===== config.mk =====
export PLATFORM = ihp-sg13g2
export DESIGN_NAME = psc_trigger_frame_tx
export DESIGN_NICKNAME = d
export VERILOG_FILES = /design/src/rtl/psc_trigger_frame_tx.sv
export SDC_FILE = /design/constraint.sdc
export NUM_CORES = 1
export LEC_CHECK = 0
export BUFFER_PORTS_ARGS = -buffer_cell sg13g2_buf_4
export CORE_ASPECT_RATIO = 1.75
export CORE_UTILIZATION = 45
export CTS_BUF_LIST = sg13g2_buf_4 sg13g2_buf_8
export CTS_CLUSTER_SIZE = 6
export DETAILED_ROUTE_END_ITERATION = 6
export PLACE_DENSITY = 0.68
export SYNTH_ARGS = -nofsm -noshare
export SYNTH_HDL_FRONTEND = slang
export SYNTH_SLANG_ARGS = --single-unit

===== constraint.sdc =====
create_clock -name clk -period 1.48 [get_ports clk]
set_input_delay 0.148 -clock clk [delete_from_list [all_inputs] [get_ports clk]]
set_output_delay 0.148 -clock clk [all_outputs]
set_load 0.01 [all_outputs]

===== src/rtl/psc_trigger_frame_tx.sv =====
// Byte-serial SOP/payload/EOP frame transmitter for the power-supply-controller link.
// Optional checksum byte before EOP: define PSC_FRAME_CHECKSUM_EN.
module psc_trigger_frame_tx #(
  parameter int unsigned PAYLOAD_LEN = 8,
  parameter int unsigned ARG_W       = 32,
  parameter int unsigned CH_W        = 8,
  parameter int unsigned TRIG_CHAN   = 0,
  parameter logic [7:0]  TRIG_CODE   = 8'h30,
  parameter logic [7:0]  SOP         = 8'b001_11100,
  parameter logic [7:0]  EOP         = 8'b101_11100
) (
  input  logic              clk,
  input  logic              rst_n,
  input  logic              trig,
  input  logic              cmd_valid,
  output logic              cmd_ready,
  input  logic [CH_W-1:0]   cmd_chan,
  input  logic [7:0]        cmd_code,
  input  logic [ARG_W-1:0]  cmd_arg,
  output logic [7:0]        tx_data,
  output logic              tx_valid,
  input  logic              tx_ready,
  output logic              tx_sop,
  output logic              tx_eop,
  output logic              busy,
  output logic              trig_overrun
);

  localparam int unsigned ARG_BYTES = ARG_W / 8;
  localparam int unsigned CNT_W     = (PAYLOAD_LEN > 1) ? $clog2(PAYLOAD_LEN) : 1;
  localparam logic [CNT_W-1:0] LAST_IDX = CNT_W'(PAYLOAD_LEN - 1);

  if (PAYLOAD_LEN < 2 + ARG_BYTES) begin : g_len_chk
    $error("psc_trigger_frame_tx: PAYLOAD_LEN too small for channel, code and argument");
  end
  if ((ARG_W % 8) != 0) begin : g_arg_chk
    $error("psc_trigger_frame_tx: ARG_W must be a multiple of 8");
  end
  if (CH_W > 8) begin : g_ch_chk
    $error("psc_trigger_frame_tx: CH_W must not exceed 8");
  end

  typedef enum logic [2:0] {
    ST_IDLE    = 3'd0,
    ST_SOP     = 3'd1,
    ST_PAYLOAD = 3'd2,
    ST_EOP     = 3'd3
`ifdef PSC_FRAME_CHECKSUM_EN
    , ST_CSUM  = 3'd4
`endif
  } state_t;

  state_t              state_q, state_d;
  logic [CNT_W-1:0]    cnt_q, cnt_d;
  logic [CH_W-1:0]     chan_q, chan_d;
  logic [7:0]          code_q, code_d;
  logic [ARG_W-1:0]    arg_q, arg_d;
  logic                trig_pend_q, trig_pend_d;
  logic                overrun_q, overrun_d;
  logic [7:0]          tx_data_q, tx_data_d;
  logic                tx_valid_q, tx_valid_d;
  logic                tx_sop_q, tx_sop_d;
  logic                tx_eop_q, tx_eop_d;
  logic                busy_q, busy_d;
  logic                tx_fire;
`ifdef PSC_FRAME_CHECKSUM_EN
  logic [7:0]          csum_q, csum_d;
`endif

  // Payload byte at index idx: channel, code, argument MSB first, then zero padding.
  function automatic logic [7:0] payload_byte(input logic [CNT_W-1:0] idx,
                                              input logic [CH_W-1:0]  ch,
                                              input logic [7:0]       cd,
                                              input logic [ARG_W-1:0] ag);
    logic [7:0]  res;
    int unsigned pos;
    pos = 32'(idx);
    if (pos == 32'd0) begin
      res = 8'(ch);
    end else if (pos == 32'd1) begin
      res = cd;
    end else if (pos < ARG_BYTES + 32'd2) begin
      res = 8'(ag >> (32'd8 * (ARG_BYTES + 32'd1 - pos)));
    end else begin
      res = 8'h00;
    end
    return res;
  endfunction

  assign tx_fire   = tx_valid_q & tx_ready;
  assign cmd_ready = rst_n & (state_q == ST_IDLE) & ~trig_pend_q & ~trig;

  // Trigger latch: in IDLE a pending trigger is consumed, while busy a second one overruns.
  always_comb begin
    trig_pend_d = trig_pend_q;
    overrun_d   = 1'b0;
    if (state_q == ST_IDLE) begin
      trig_pend_d = trig_pend_q & trig;
      overrun_d   = 1'b0;
    end else begin
      trig_pend_d = trig_pend_q | trig;
      overrun_d   = trig_pend_q & trig;
    end
  end

  // Frame sequencing and field capture.
  always_comb begin
    state_d = state_q;
    cnt_d   = cnt_q;
    chan_d  = chan_q;
    code_d  = code_q;
    arg_d   = arg_q;
`ifdef PSC_FRAME_CHECKSUM_EN
    csum_d  = csum_q;
`endif
    case (state_q)
      ST_IDLE: begin
        if (trig || trig_pend_q) begin
          chan_d  = CH_W'(TRIG_CHAN);
          code_d  = TRIG_CODE;
          arg_d   = {ARG_W{1'b0}};
          state_d = ST_SOP;
        end else if (cmd_valid) begin
          chan_d  = cmd_chan;
          code_d  = cmd_code;
          arg_d   = cmd_arg;
          state_d = ST_SOP;
        end else begin
          state_d = ST_IDLE;
        end
      end
      ST_SOP: begin
        if (tx_fire) begin
          state_d = ST_PAYLOAD;
          cnt_d   = {CNT_W{1'b0}};
`ifdef PSC_FRAME_CHECKSUM_EN
          csum_d  = 8'h00;
`endif
        end else begin
          state_d = ST_SOP;
        end
      end
      ST_PAYLOAD: begin
        if (tx_fire) begin
`ifdef PSC_FRAME_CHECKSUM_EN
          csum_d = csum_q ^ tx_data_q;
`endif
          if (cnt_q == LAST_IDX) begin
`ifdef PSC_FRAME_CHECKSUM_EN
            state_d = ST_CSUM;
`else
            state_d = ST_EOP;
`endif
          end else begin
            cnt_d = cnt_q + CNT_W'(1);
          end
        end else begin
          state_d = ST_PAYLOAD;
        end
      end
`ifdef PSC_FRAME_CHECKSUM_EN
      ST_CSUM: begin
        if (tx_fire) begin
          state_d = ST_EOP;
        end else begin
          state_d = ST_CSUM;
        end
      end
`endif
      ST_EOP: begin
        if (tx_fire) begin
          state_d = ST_IDLE;
        end else begin
          state_d = ST_EOP;
        end
      end
      default: state_d = ST_IDLE;
    endcase
  end

  // Output byte decode from the next state so every output leaves a flop; a stall holds it.
  always_comb begin
    tx_valid_d = (state_d != ST_IDLE);
    busy_d     = (state_d != ST_IDLE);
    tx_sop_d   = 1'b0;
    tx_eop_d   = 1'b0;
    tx_data_d  = 8'h00;
    case (state_d)
      ST_IDLE:    tx_data_d = 8'h00;
      ST_SOP: begin
        tx_data_d = SOP;
        tx_sop_d  = 1'b1;
      end
      ST_PAYLOAD: tx_data_d = payload_byte(cnt_d, chan_d, code_d, arg_d);
`ifdef PSC_FRAME_CHECKSUM_EN
      ST_CSUM:    tx_data_d = csum_d;
`endif
      ST_EOP: begin
        tx_data_d = EOP;
        tx_eop_d  = 1'b1;
      end
      default:    tx_data_d = 8'h00;
    endcase
  end

  // State, captured fields and registered outputs; reset abandons any partial frame.
  always_ff @(posedge clk) begin
    if (!rst_n) begin
      state_q     <= ST_IDLE;
      cnt_q       <= {CNT_W{1'b0}};
      chan_q      <= {CH_W{1'b0}};
      code_q      <= 8'h00;
      arg_q       <= {ARG_W{1'b0}};
      trig_pend_q <= 1'b0;
      overrun_q   <= 1'b0;
      tx_data_q   <= 8'h00;
      tx_valid_q  <= 1'b0;
      tx_sop_q    <= 1'b0;
      tx_eop_q    <= 1'b0;
      busy_q      <= 1'b0;
`ifdef PSC_FRAME_CHECKSUM_EN
      csum_q      <= 8'h00;
`endif
    end else begin
      state_q     <= state_d;
      cnt_q       <= cnt_d;
      chan_q      <= chan_d;
      code_q      <= code_d;
      arg_q       <= arg_d;
      trig_pend_q <= trig_pend_d;
      overrun_q   <= overrun_d;
      tx_data_q   <= tx_data_d;
      tx_valid_q  <= tx_valid_d;
      tx_sop_q    <= tx_sop_d;
      tx_eop_q    <= tx_eop_d;
      busy_q      <= busy_d;
`ifdef PSC_FRAME_CHECKSUM_EN
      csum_q      <= csum_d;
`endif
    end
  end

  assign tx_data      = tx_data_q;
  assign tx_valid     = tx_valid_q;
  assign tx_sop       = tx_sop_q;
  assign tx_eop       = tx_eop_q;
  assign busy         = busy_q;
  assign trig_overrun = overrun_q;

endmodule


### Word level (Yosys, flattened, before mapping)

Cells that the tools add are included.

* bits of input ports: 53
* register bits: 67

* shifts and indexed selects: 1
* add/sub/neg operators: 2
* eq/ne operators: 8
* muxes and demuxes: 27
* reduce and logical (&&, ||, !) cells: 5
* order comparisons: 1
* bitwise gates (word level): 9

Operators with widths (count)
* $mux W32: 3
* $mux W8: 9
* $shr A32 B32 Y8: 1
* $pmux W8 S3: 1
* $mux W3: 5
* $eq A3 B2 Y1 const B: 4
* $pmux W3 S4: 1
* $eq A3 B1 Y1 const B: 3
* $logic_not A3 Y1: 2
* $pmux W3 S2: 1
* $and A1 B1 Y1: 5
* $mux W1: 5
* $mux W2: 2
* $sub A3 B3 Y4 const A: 1
* $add A3 B1 Y3 const B: 1
* $eq A3 B3 Y1 const B: 1
* $lt A3 B3 Y1 const B: 1
* $not A1 Y1: 3
* $reduce_bool A3 Y1: 1
* $reduce_or A2 Y1: 1
* $logic_or A1 B1 Y1: 1
* $or A1 B1 Y1: 1

### Logic depth before layout (Yosys ltp)

Gate-level depths: netlist (run 1).

* depth in word-level cells: 10
* gate-level depth with buffers: 11

### Worst setup path after synthesis (run 1)

OpenSTA, ideal clock, no wires.

* kind: register to register
* from: register state_q[1]
* to: register tx_data_q[3] (netlist: tx_data[3])
* library setup time: 0.125 ns
* required time: 1.355 ns
* path buffers: 4
* cell stages (with the launch flop): 11
* period minus slack after synthesis: 1.246 ns
* path slack: 0.234 ns
* arrival time: 1.121 ns
* path through: dfrbpq_1 > buf_4 > and3_1 > buf_2 > nor2_1 > a221oi_1 > buf_2 > buf_2 > mux2_1 > a22oi_1 > o21ai_1

* word-level cells in the longest chain between the ends: 8
* elaborated cells between the ends (all ways): 23

Ends and longest elaborated chain
* start, declared: RTL line 53 `state_t state_q, state_d;`
* start signal, assigned: RTL line 225 `state_q <= state_d;`
* $eq A3 B2 Y1 or $eq A3 B1 Y1 (tied branches): RTL line 116 `case (state_q)`
* $pmux W3 S2: RTL line 116
* $sub A3 B3 Y4: RTL line 83 `res = 8'(ag >> (32'd8 * (ARG_BYTES + 32'd1 - pos)));`
* $shr A32 B32 Y8: RTL line 83
* $mux W8: RTL line 82 `end else if (pos < ARG_BYTES + 32'd2) begin`
* $mux W8: RTL line 80 `end else if (pos == 32'd1) begin`
* $mux W8: RTL line 78 `if (pos == 32'd0) begin`
* $pmux W8 S3 (*): RTL line 188 `case (state_d)`
* end signal, assigned: RTL line 232 `tx_data_q <= tx_data_d;`
* end, declared: RTL line 60 `logic [7:0] tx_data_q, tx_data_d;`

Every way passes the cells marked *; elsewhere a longest branch is shown, timed or not.
A chain may end at the register's enable or synchronous reset.

==> results of run 1 <==
## power groups by stage
stage | registers [W] | logic (W) | clock network [W]
after floorplan | 0.00257 | 0.000265 | 0
after global placement | 0.00258 | 0.000468 | 0
after detailed placement | 0.00258 | 0.000473 | 0
after CTS | 0.00256 | 0.000476 | 0.00142
after global routing | 0.00256 | 0.000542 | 0.00149
final | 0.00256 | 0.000489 | 0.00139
## cell usage in the layout (no fill, tap or decap), types with 2 or more instances in the layout
cell type	instances
dfrbpq_1	65
nand3b_1	2
buf_2	11
buf_4	69
nor2b_1	2
tiehi	66
a22oi_1	35
buf_1	38
nor3_1	3
inv_1	40
a21o_1	8
mux2_1	14
o21ai_1	27
or2_1	5
nand3_1	30
and2_1	28
or3_1	3
and3_1	6
nor2_1	30
nand2b_1	13
buf_8	19
nand2_1	12
a221oi_1	3
a21oi_1	12
## cell usage after synthesis (all sizes together)
master and count:
a21o 8, nor3 4, buf 31, nand2b 13, nand2 12, a221oi 3
nand3b 2, nand4 1, mux2 14, nand3 30, dfrbpq 66, and2 29
a22oi 35, and3 7, or2 5, nor2 31, nor4 2, o21ai 27
mux4 1, nor2b 2, inv 26, or3 3, a21oi 13, tiehi 1
## worst paths after layout
kind | end | cells after the start | slack (ns)
max reg2reg | tx_data[4] | 8 | 0.13
max | tx_data[4] | 8 | 0.13
min | trig_overrun | 3 | 0.10
min reg2reg | trig_overrun | 2 | 0.32
## registers in the layout, summed over array words and instances (netlist names)
name / count
tx_sop: 1
code_q: 8
busy: 1
chan_q: 8
cnt_q: 3
trig_overrun: 1
trig_pend_q: 1
state_q: 2
tx_data: 8
arg_q: 32
tx_eop: 1
## cell families after synthesis
| group | share of synthesized area [%] |
|---|---|
| flops | 52.9 |
| other cells | 0.119 |
| compound gates | 14.5 |
| simple gates | 20.7 |
| mux | 4.78 |
| buf+inv | 6.92 |
## layer usage
layer | GRT usage [%] | vias up
Metal5 | 0 | -
Metal1 | - | 1608
Metal3 | 9.74 | 113
Metal2 | 23.7 | 1296
Metal4 | 0.561 | 3
## cell type report
| cell class | instances | share of cell area [%] |
|---|---|---|
| sequential | 66 | 39.4 |
| multi-input combinational | 242 | 29.9 |
| timing repair buffer | 120 | 17.3 |
| tie | 66 | 5.83 |
| clock buffer | 17 | 4.88 |
| inverter | 26 | 1.72 |
| clock inverter | 14 | 0.927 |
## metrics by stage
stage                     total power [W]  util (%)  cells    TNS, ns
after floorplan                   0.00284         -    431          0
after global placement            0.00304      57.8    512     -0.117
after detailed placement          0.00305      57.8    512    -0.0842
after CTS                         0.00445      61.4    543          0
after global routing              0.00460      62.2    551  -0.000587
final                             0.00444      62.2    551          0
## critical path, cell delays in order, from the launching register on
cell	delay (ns)
dfrbpq_1	0.25
and3_2	0.20
nor2_1	0.04
a221oi_1	0.11
buf_1	0.18
buf_8	0.12
mux2_1	0.16
a21oi_1	0.10
o21ai_1	0.07
## timing repair
item,CTS,global route
setup buffers,0,8
endpoints found under the setup margin,3,9
pin swaps,1,7
resized for setup,1,14
cloned,0,0
hold buffers,0,0
==> run metrics, run 1 <==
status finished with violations; failing checks max-fanout violations; Pint 0.00363 W; area occupied by multi-input gates 2460 sq um; Comb power frac 11.0%; Ant. Diodes 0; grt ovf 0; vias in the first global route 3009; max cap viols 0; wl on Metal2 7290 microns; DRC viols 0; crit path kind flop to flop; Setup Viol. Count Final 0; clock-pin slew on the worst setup and hold paths 0.03 ns; sequential-to-total area share from yosys stat 52.9%; Critical Path RT 1.59 ns; worst hold start trig; Power Dens Cells 540 nW/um^2; Yosys cell types 29; post-synth top area cell dfrbpq_1; WP data arrival 1.46 ns; crit path max fanout 8; DRT Wirelength 12700 microns; Port Buf Inserts 66; clock share of power 31.4%; Top Ports 67; 1st-pass router iterations 4; startpoint types flop; Rel. slew slack 92.0%; P_leak 355 nW; Worst-Skew Late Latency 0.23 ns; Clock Tree Buf Depth 2; Sink Count 66; Seq. cell area 3240 sq um; CTS buffer count 17; Metal4 wire len 857 microns; Flop pwr share 57.6%; CTS tree built; switching pwr 0.000810 W; Core Footprint 13200 sq um; PnR worst setup slack 0.129 ns; Worst-Margin Slew 0.200 ns; placed cell areas 7630 sq um; DP HPWL 10200 microns; DR WL/cell 23.0 microns; switching portion of total power 18.2%; Hold Worst Slack 0.100 ns; largest net degree at the start of global routing 17; ANT nets after route 0; Mean Syn Cell Area 16.7 sq um; die height 189 microns; max-fanout violation count 1; initial core utilization 46.3%; area grow syn2layout 34.5%; H-tree levels 4; Max Clk Rate 740 MHz; Final Slew Violations 0; CTS root buffer buf_8; reg2reg start busy; Peak supply drop 0.00650 V; Tcrit/Tclk final 91.3%; die area 23300 sq um; synthesized flop and latch total 66; Total GRT Usage 8.01%; n_taps 0; Fin. Hold Viols 0; Final nets 592; number of DRC markers in iteration 0 220; Design Area, Final 8220 sq um; DR WL Metal3 4490 microns; post-place setup slack -0.0346 ns; Synth top area share 52.9%; Cell Rows 40; via count 3020; vias per cell 5.48; Yosys Warn Count 1; synthesized instance count 366; top cells by area, synth dfrbpq_1, a22oi_1, nand3_1; top routing layer in use Metal5; Worst Hold Class input port to flop; Worst Setup End Kind flop; Cell Area, Synth 6110 sq um; Critical Path Source busy; first-pass GRT wire length 20300 microns; Min Clock Period, post-route 1.35 ns; Die Width 123 microns; initial antenna violation count 0; routability cong. 0.496; share of cells above drive strength 1 19.2%; clock skew 0.00525 ns; fill count 726
Note: power is estimated with default switching activity, not from simulation.
==> inputs of run 2 (changes only) <==
CORE_ASPECT_RATIO = 1.25   (was 1.75)
CORE_UTILIZATION = 40   (was 45)
PLACE_DENSITY = unset   (was 0.68)
==> run 2 against run 1 <==
Compared with the run above:
- the run still ends with max-fanout violations unresolved
- design area increased by 0.71%
- cell count unchanged
- count of clock-buffer cells in the layout unchanged
- maximum frequency decreased by 3.9%
- clock power about the same
- non-clock buffer count unchanged
- critical path type unchanged
==> run metrics, run 2 (synthesis gave the netlist of run 1 again) <==
status finished with violations; failing checks max-fanout violations; max-fanout violation count 1 (unchanged); register-to-register setup slack 0.07 ns (-0.06 ns); DRC viols 0 (unchanged); WP data arrival 1.62 ns (+0.16 ns); DP HPWL 10100 microns (-1.5%); die height 173 microns (-8.4%); 1st-pass router iterations 4 (unchanged); die area 25200 sq um (+8.3%); Biggest register arg_q; vias per cell 5.39 (-1.7%); PnR worst setup slack 0.0740 ns (-0.0554 ns); Fin. Hold Viols 0 (unchanged); number of DRC markers in iteration 0 175 (-20%); Worst-Margin Slew 0.360 ns (+0.160 ns); max cap viols 0 (unchanged); largest net degree at the start of global routing 17 (unchanged); Sum Neg Setup Slack 0 ns (unchanged); worst hold start cmd_arg[9]; Crit path top cell by count buf_2; clock skew 0.00510 ns (-0.000152 ns); crit path max fanout 8 (unchanged); area grow syn2layout 35.5%; Power Dens Cells 536 nW/um^2 (-0.64%); initial antenna violation count 0 (unchanged); Critical Path Source state_q[0]; P_leak 467 nW (+31%); Peak supply drop 0.0105 V (+62%); Cell Rows 36 (-10%); Clock Tree Buf Depth 2 (unchanged); Sink Count 66 (unchanged); DRT Wirelength 12800 microns (+0.92%); grt ovf 0 (unchanged); Tcrit/Tclk final 95.0% (+3.7 points); Worst Hold Class input port to flop; Final Slew Violations 0 (unchanged); worst path cell trace buf_2, buf_2, a21oi_1, or2_1, a221oi_1, or3_1, nand3b_1, nand3_1; Worst Setup End Kind flop; Die Width 146 microns (+18%); CTS root buffer buf_4; most common cell after layout, fill and taps aside buf_4; H-tree levels 4 (unchanged); first-pass GRT wire length 20200 microns (-0.28%); Core Footprint 15000 sq um (+13%); Ant. Diodes 0 (unchanged); reg2reg start state_q[0]; Worst-Skew Late Latency 0.34 ns (+0.11 ns); Top Ports 67 (unchanged); slowest cell on the critical path a221oi_1; Rel. slew slack 85.6% (-6.4 points); n_taps 0 (unchanged); crit path kind flop to flop; clock-pin slew on the worst setup and hold paths 0.03 ns (about the same); most frequent cells in the layout buf_4, tiehi, dfrbpq_1; DR WL/cell 23.2 microns (+0.92%); share of cells above drive strength 1 20.0% (+0.73 points); Critical Path RT 1.69 ns (+0.10 ns); CP max stage delay 0.24 ns (about the same); Final nets 592 (unchanged); Min Clock Period, post-route 1.41 ns (+0.0554 ns); initial core utilization 40.8% (-5.4 points); Port Buf Inserts 66 (unchanged); routability cong. 0.494 (-0.28%); post-place setup slack 0.0120 ns (+0.0466 ns); Max Clk Rate 711 MHz (-3.9%); via count 2970 (-1.7%); worst r2r dst tx_data[7]; Hold Path Depth 3 (unchanged); Total GRT Usage 7.20% (-0.80 points); startpoint types flop; ANT nets after route 0 (unchanged); CTS tree built; Setup Viol. Count Final 0 (unchanged); hold worst-path end arg_q[9]; CTS buffer count 17 (unchanged); number of flip-flops in the largest register 32 (unchanged); Worst Reg-to-Reg Cells 8 (unchanged); vias in the first global route 3096 (+2.9%)
==> run 2: changes by cell type in the layout (fill, tap and decap cells not counted), sizes merged <==
cell / before / now
dlygate4sd3: 0 / 5
buf: 137 / 132
==> run 2: stage by stage <==
step / instances / power [W] / hold WS, ns / util, % / area (sq um)
5_1_grt: 551 / 0.00461 / 0.00493 / 55.3 / 8280
6_report: 551 / 0.00444 / 0.0305 / 55.3 / 8280
2_1_floorplan: 431 / 0.00284 / 0.245 / - / 6580
4_1_cts: 546 / 0.00445 / 0.0164 / 54.5 / 8160
3_5_place_dp: 512 / 0.00306 / 0.303 / 51.2 / 7650
3_3_place_gp: 512 / 0.00305 / 0.294 / 51.2 / 7650
==> run 2: area by class of cell <==
cell class	count	area, sq um
repair buffers	120	1470
multi-input cells	242	2480
inverters	26	142
clock inverters	14	76.2
clock buffers	17	392
fillers	830	6680
flip-flops and latches	66	3240
tie cells	66	479
==> run 2: worst max-delay path by stage <==
stage	to	cells after the start	slack (ns)
after floorplan	tx_data[3]	10	0.23
after global placement	tx_data[3]	8	0.02
after detailed placement	tx_data[1]	10	0.01
after CTS	tx_data[1]	11	0.005
after global routing	tx_data[7]	8	-0.03
final	tx_data[7]	8	0.07
==> run 2: timing repair <==
item                                    in CTS  in global routing
pin swaps                                    1                  8
gates resized for setup                      0                 17
hold endpoints to repair                     3                  3
endpoints found under the setup margin       1                  9
setup buffers                                1                  2
hold buffers                                 2                  3
==> run 2: metal layers <==
layer	up-vias	global-route usage (%)	wire length, microns
Metal1	1602	-	-
Metal2	1281	19.0	7030
Metal3	85	10.8	5350
Metal4	2	0	395
Metal5	-	0	7
==> run 2: power by group <==
group,switching [W],total (W),internal (W)
logic,0.000262,0.000505,0.000242
registers,0.0000226,0.00255,0.00253
clock network,0.000540,0.00138,0.000843
total,0.000825,0.00444,0.00361
==> run 2: critical path: cells and delay by family, from the launching register on <==
kind                   cells  cell delay [ns]
AOI/OAI and AO/OA          2             0.29
DFF                        1             0.22
buffers and inverters      2             0.27
and+or+nand+nor            4             0.50
